File: src/rtl/force_bus_event_monitor.sv
`default_nettype none
// ============================================================================
// Module   : force_bus_event_monitor
// Brief    : Turns force windows and per-lane value changes on a shared bus
//            into event records, queued in a valid/ready FIFO.
// Revision : 1.0
// ============================================================================
module force_bus_event_monitor #(
    parameter int WIDTH = 8,
    parameter int DEPTH = 4
) (
    input  logic               clk,
    input  logic               rst,
    input  logic               en,
    input  logic [WIDTH-1:0]   bus_in,
    output logic               evt_valid,
    input  logic               evt_ready,
    output logic [WIDTH+2:0]   evt_data,
    output logic               forced,
    output logic [7:0]         drop_cnt
);

    localparam int LW = WIDTH / 2;
    localparam int AW = $clog2(DEPTH);
    localparam int RW = WIDTH + 3;

    localparam logic [1:0] C_KIND_CHANGE = 2'b00;
    localparam logic [1:0] C_KIND_ON     = 2'b01;
    localparam logic [1:0] C_KIND_OFF    = 2'b10;

    typedef enum logic [0:0] {
        ST_NORMAL = 1'b0,
        ST_FORCED = 1'b1
    } state_t;

    state_t           state_q, state_d;
    logic [WIDTH-1:0] bus_q, bus_d;
    logic             en_q, en_d;
    logic [1:0]       pend_q, pend_d;
    logic             fpend_q, fpend_d;
    logic [1:0]       fkind_q, fkind_d;
    logic [7:0]       drop_q, drop_d;
    logic [AW:0]      wr_q, wr_d;
    logic [AW:0]      rd_q, rd_d;
    logic [RW-1:0]    mem_q [DEPTH];
    logic [RW-1:0]    mem_d [DEPTH];

    logic [1:0]       w_chg;
    logic             w_rise, w_fall;
    logic             w_empty, w_full, w_pop, w_can_push;
    logic             w_push_f, w_push_0, w_push_1, w_push;
    logic [RW-1:0]    w_rec;

    genvar gk;
    generate
        for (gk = 0; gk < 2; gk++) begin : g_lane
            assign w_chg[gk] = (bus_in[gk*LW +: LW] != bus_q[gk*LW +: LW]);
        end
    endgenerate

    always_comb begin
        w_rise     = en & ~en_q & (state_q == ST_NORMAL);
        w_fall     = ~en & en_q & (state_q == ST_FORCED);

        w_empty    = (wr_q == rd_q);
        w_full     = (wr_q[AW] != rd_q[AW]) && (wr_q[AW-1:0] == rd_q[AW-1:0]);
        w_pop      = ~w_empty & evt_ready;
        w_can_push = ~w_full | w_pop;

        w_push_f   = w_can_push & fpend_q;
        w_push_0   = w_can_push & ~fpend_q & pend_q[0];
        w_push_1   = w_can_push & ~fpend_q & ~pend_q[0] & pend_q[1];
        w_push     = w_push_f | w_push_0 | w_push_1;

        if (w_push_f)
            w_rec = {fkind_q, 1'b0, bus_q};
        else if (w_push_0)
            w_rec = {C_KIND_CHANGE, 1'b0, bus_q};
        else
            w_rec = {C_KIND_CHANGE, 1'b1, bus_q};
    end

    always_comb begin
        bus_d   = bus_in;
        en_d    = en;
        state_d = state_q;
        if (w_rise)
            state_d = ST_FORCED;
        else if (w_fall)
            state_d = ST_NORMAL;

        // Entering FORCED discards coalesced changes; a same-edge re-set wins over a push clear.
        if (w_rise) begin
            pend_d = 2'b00;
        end else begin
            pend_d[0] = ((state_q == ST_NORMAL) & w_chg[0]) | (pend_q[0] & ~w_push_0);
            pend_d[1] = ((state_q == ST_NORMAL) & w_chg[1]) | (pend_q[1] & ~w_push_1);
        end

        fpend_d = w_rise | w_fall | (fpend_q & ~w_push_f);
        fkind_d = fkind_q;
        if (w_rise)
            fkind_d = C_KIND_ON;
        else if (w_fall)
            fkind_d = C_KIND_OFF;

        drop_d = drop_q;
        if ((w_rise | w_fall) & fpend_q & ~w_push_f & (drop_q != 8'hFF))
            drop_d = drop_q + 8'd1;

        wr_d  = wr_q + (AW+1)'(w_push);
        rd_d  = rd_q + (AW+1)'(w_pop);
        mem_d = mem_q;
        if (w_push)
            mem_d[wr_q[AW-1:0]] = w_rec;
    end

    always_ff @(posedge clk or posedge rst) begin
        if (rst) begin
            state_q <= ST_NORMAL;
            bus_q   <= '0;
            en_q    <= 1'b0;
            pend_q  <= 2'b00;
            fpend_q <= 1'b0;
            fkind_q <= C_KIND_CHANGE;
            drop_q  <= 8'd0;
            wr_q    <= '0;
            rd_q    <= '0;
            for (int i = 0; i < DEPTH; i++)
                mem_q[i] <= '0;
        end else begin
            state_q <= state_d;
            bus_q   <= bus_d;
            en_q    <= en_d;
            pend_q  <= pend_d;
            fpend_q <= fpend_d;
            fkind_q <= fkind_d;
            drop_q  <= drop_d;
            wr_q    <= wr_d;
            rd_q    <= rd_d;
            mem_q   <= mem_d;
        end
    end

    assign evt_valid = ~w_empty;
    assign evt_data  = mem_q[rd_q[AW-1:0]];
    assign forced    = (state_q == ST_FORCED);
    assign drop_cnt  = drop_q;

endmodule
`default_nettype wire

File: config.mk
export PLATFORM = ihp-sg13g2
export DESIGN_NAME = force_bus_event_monitor
export DESIGN_NICKNAME = d
export VERILOG_FILES = /design/src/rtl/force_bus_event_monitor.sv
export SDC_FILE = /design/constraint.sdc
export NUM_CORES = 1
export LEC_CHECK = 0
export BUFFER_PORTS_ARGS = -buffer_cell sg13g2_buf_4
export CORE_UTILIZATION = 58
export CTS_CLUSTER_SIZE = 8
export DETAILED_ROUTE_END_ITERATION = 6
export HOLD_SLACK_MARGIN = 0.08
export PLACE_DENSITY = 0.86
export SLEW_MARGIN = 20
export SYNTH_ARGS = -nofsm -noshare
export SYNTH_HDL_FRONTEND = slang
export SYNTH_SLANG_ARGS = --single-unit
File: constraint.sdc
create_clock -name clk -period 2.1 [get_ports clk]
set_input_delay 0.42 -clock clk [delete_from_list [all_inputs] [get_ports clk]]
set_output_delay 0.42 -clock clk [all_outputs]
set_load 0.1 [all_outputs]
==> Flow_metrics.wiki <==
{| class="wikitable"
! Metric !! Value
|-
| Capturing instance or port of the critical path || evt_data[8]
|-
| Hold buffer count at cts || 0
|-
| Most common cell in the synthesized netlist || sg13g2_dfrbpq_1
|-
| CP Launch Type || flip-flop
|-
| Vias || between 1500 and 2000
|-
| Path category of the worst min-delay check || in2reg
|-
| Register-to-register path setup slack || 0.54 ns
|-
| Post-layout util || between 60% and 70%
|-
| Yosys warnings || 1
|-
| Ratio of cells with drive above 1 in the final layout || roughly a fifth
|-
| Kind of critical path || reg2out
|-
| Main combinational cell family by area after synthesis || multiplexers
|-
| Fraction of the yosys area taken by sequential cells || 60.2%
|-
| Die Span Y || 136 µm
|-
| Source of the worst register-to-register timing path || rd_q[0]
|-
| Leakage power total || 240 nW
|-
| Taps Inserted || 0
|-
| Number of storage elements in the synthesis netlist || just over 70
|-
| Remaining routing DRC violations || 0
|-
| Cell type with the largest total area after synthesis || sg13g2_dfrbpq_1
|-
| Violated checks || max-fanout violations
|-
| Main synth FF type || sg13g2_dfrbpq_1
|-
| Routed vias/inst || about 6.4
|-
| Power density normalized to cell area || around 890 nW/µm²
|-
| Capturing element type of the critical path || output pin
|-
| Peak supply drop || roughly 12000 µV
|-
| DRT Pass-1 Iters || 4
|-
| Aggregate negative setup slack || 0 ns
|-
| Slew at the pin with the worst max-slew slack || 0.376 ns
|-
| Std-Cell Core Area || 9810 µm²
|-
| Required time of the critical path || 1.68 ns
|-
| Number of primary I/O pins || 33
|-
| Cell area after synthesis || 5860 µm²
|-
| Max Clk Rate || 535 MHz
|-
| Reg clk slew, reported paths || ~0.03 ns
|-
| Capturing point of the worst reg2reg path || mem_q[22]
|-
| Total nets after synthesis || ~230
|-
| Initial standard-cell utilization of the core || 59.7%
|-
| Run status || complete, but fails checks
|-
| Simple-gate share of the synthesized area || 7.77%
|-
| Max-slew violations || 0
|-
| Cell at the root of the clock tree || sg13g2_buf_4
|-
| Xor/xnor share of the synthesized area || 5.70%
|-
| Count of final setup violators || 0
|-
| Final net count || 299
|-
| Critical path origin || rd_q[1]
|-
| Final cell area excluding filler cells || 6800 µm²
|-
| CTS Buffer Depth || 2
|-
| H-Tree Depth || 4
|-
| Sum of net half-perimeters after detailed placement || roughly 6.4 mm
|-
| Number of cell rows || 26
|-
| Pin count of the biggest net entering global routing || 17
|-
| Max-slew headroom at the worst pin || approximately 85%
|-
| Max-fanout violation count || 1
|-
| Share of Yosys cell area claimed by the top area cell type || 60.2%
|-
| Top cell types by occurrence after synthesis || sg13g2_dfrbpq_1, sg13g2_mux2_1, sg13g2_xnor2_1
|-
| Post-CTS sizing || 0
|-
| Clock tree from TritonCTS || done
|-
| Port Buffers || 32
|-
| Total die area || 18400 µm²
|-
| Post-synthesis mux area share || 21.1%
|-
| Cell area reported after detailed placement || 6370 µm²
|-
| Max-cap viol count || 0
|-
| Synthesis-to-finish area growth || 16.1%
|-
| Horiz. Die Dim || around 140 µm
|-
| Antenna diode count || 0
|-
| Mean instance size in the synthesized netlist || between 20 and 30 µm²
|-
| Register-to-Register Path Depth || 6
|-
| Final period utilization || 89.1%
|-
| Global Route Usage Sum || 7.13%
|-
| Post-layout min period || around 1.9 ns
|-
| Number of antenna violations at the first check in global routing || 0
|-
| Setup fix buffers added after clock tree synthesis || 0
|-
| Number of sinks on the clock net || 72
|-
| Post-layout total power || 6.08 mW
|-
| Compound-cell area share of the yosys netlist || ~1.7%
|-
| Number of distinct library cells after synthesis || 28
|-
| Detailed router's first-iteration violation count || 94
|-
| Wire length of the first global-routing pass || 14.1 mm
|-
| Insertion delay of the later-clocked pin in the worst-skew pair || about 0.33 ns
|-
| Final hold violation count || 0
|-
| Worst Path Max Fanout || 8
|-
| Via count of the first global-routing pass || 2123
|-
| Unrepaired setup endpoints after global routing || no
|-
| Number of buffers created by CTS || 17
|-
| Residual overflow from global routing || 0
|-
| Post-Synthesis Cells || about 220
|-
| Sum of routed wire length over all layers || 8.69 mm
|-
| WL/cell || 29.7 µm
|-
| Cells taking the most area after synthesis || sg13g2_dfrbpq_1, sg13g2_mux2_1, sg13g2_mux4_1
|-
| Crit path DAT || approximately 1.5 ns
|-
| Maximum clock skew at final layout || around 0.0043 ns
|-
| Final Wtd Congestion || 0.455
|-
| Number of antenna-violating nets in the routed design || 0
|}
[area by class of cell]
class / count / area (µm²)
repair buffers: 56 / 659
flip-flops and latches: 72 / 3530
fillers: 417 / 3010
clock inverters: 8 / 43.5
clock buffers: 17 / 392
inverters: 10 / 54.4
multi-input cells: 130 / 2130
[worst min path at each step]
| stage | startpoint | endpoint | depth (start not counted) |
|---|---|---|---|
| final | bus_in[5] | bus_q[5] | 1 |
| after global routing | bus_in[5] | bus_q[5] | 1 |
| after CTS | bus_in[5] | bus_q[5] | 1 |
| after detailed placement | wr_q[2] | wr_q[2] | 1 |
| after global placement | wr_q[2] | wr_q[2] | 1 |
| after floorplan | wr_q[2] | wr_q[2] | 1 |
[worst max-delay path, cell delays in order, from the launching register on]
cell and delay (ns):
sg13g2_dfrbpq_1 0.30, sg13g2_buf_1 0.34, sg13g2_buf_1 0.18, sg13g2_mux4_1 0.16, sg13g2_buf_4 0.15
[power by group]
| part | total [mW] | switching (mW) | internal [mW] |
|---|---|---|---|
| Combinational | 2.35 | 1.33 | 1.02 |
| Clock | 0.940 | 0.355 | 0.584 |
| Sequential | 2.80 | 0.235 | 2.56 |
| Total | 6.08 | 1.92 | 4.16 |
[stage by stage]
stage / std cells / hold WS, ns / setup WS [ns]
after floorplan: 222 / 0.266 / 0.218
after global placement: 268 / 0.278 / 0.581
after detailed placement: 268 / 0.280 / 0.537
after CTS: 293 / 0.169 / 0.214
after global routing: 293 / 0.143 / 0.118
final: 293 / 0.182 / 0.230
[cells by family (layout without fill, tap and decap cells)]
group / count (synthesis) / after routing
AO/OA/AOI/OAI: 10 / 10
XOR/XNOR: 23 / 23
flip-flops: 72 / 72
buffers and inverters: 20 / 91
AND/OR/NAND/NOR: 41 / 41
multiplexers: 56 / 56
[layer usage]
layer	up-vias	track usage (%)	wire, µm
Metal1	1009	-	-
Metal2	857	18.5	4920
Metal3	19	10.9	3670
Metal4	4	0	75
Metal5	-	0	22
[state kept, by name, indices dropped and copies added, names as in the netlist]
name and cells:
fpend_q 1, bus_q 8, en_q 1, pend_q 2
rd_q 3, fkind_q 2, drop_cnt 8, mem_q 44
wr_q 3
[cells in the final DEF (no fill, tap or decap), types with 3 or more instances in the layout]
master | synthesis | routed
sg13g2_buf_1 | 3 | 21
sg13g2_buf_4 | 4 | 33
sg13g2_buf_8 | 3 | 17
sg13g2_dfrbpq_1 | 72 | 72
sg13g2_inv_1 | 10 | 18
sg13g2_mux2_1 | 45 | 45
sg13g2_mux4_1 | 11 | 11
sg13g2_nand2_1 | 5 | 5
sg13g2_nand3_1 | 3 | 3
sg13g2_nand4_1 | 5 | 5
sg13g2_nor2_1 | 3 | 3
sg13g2_nor2b_1 | 3 | 3
sg13g2_nor3_1 | 3 | 3
sg13g2_nor4_1 | 5 | 5
sg13g2_nor4_2 | 5 | 5
sg13g2_o21ai_1 | 5 | 5
sg13g2_xnor2_1 | 18 | 18
sg13g2_xor2_1 | 5 | 5
(Power assumes the default switching activity.)
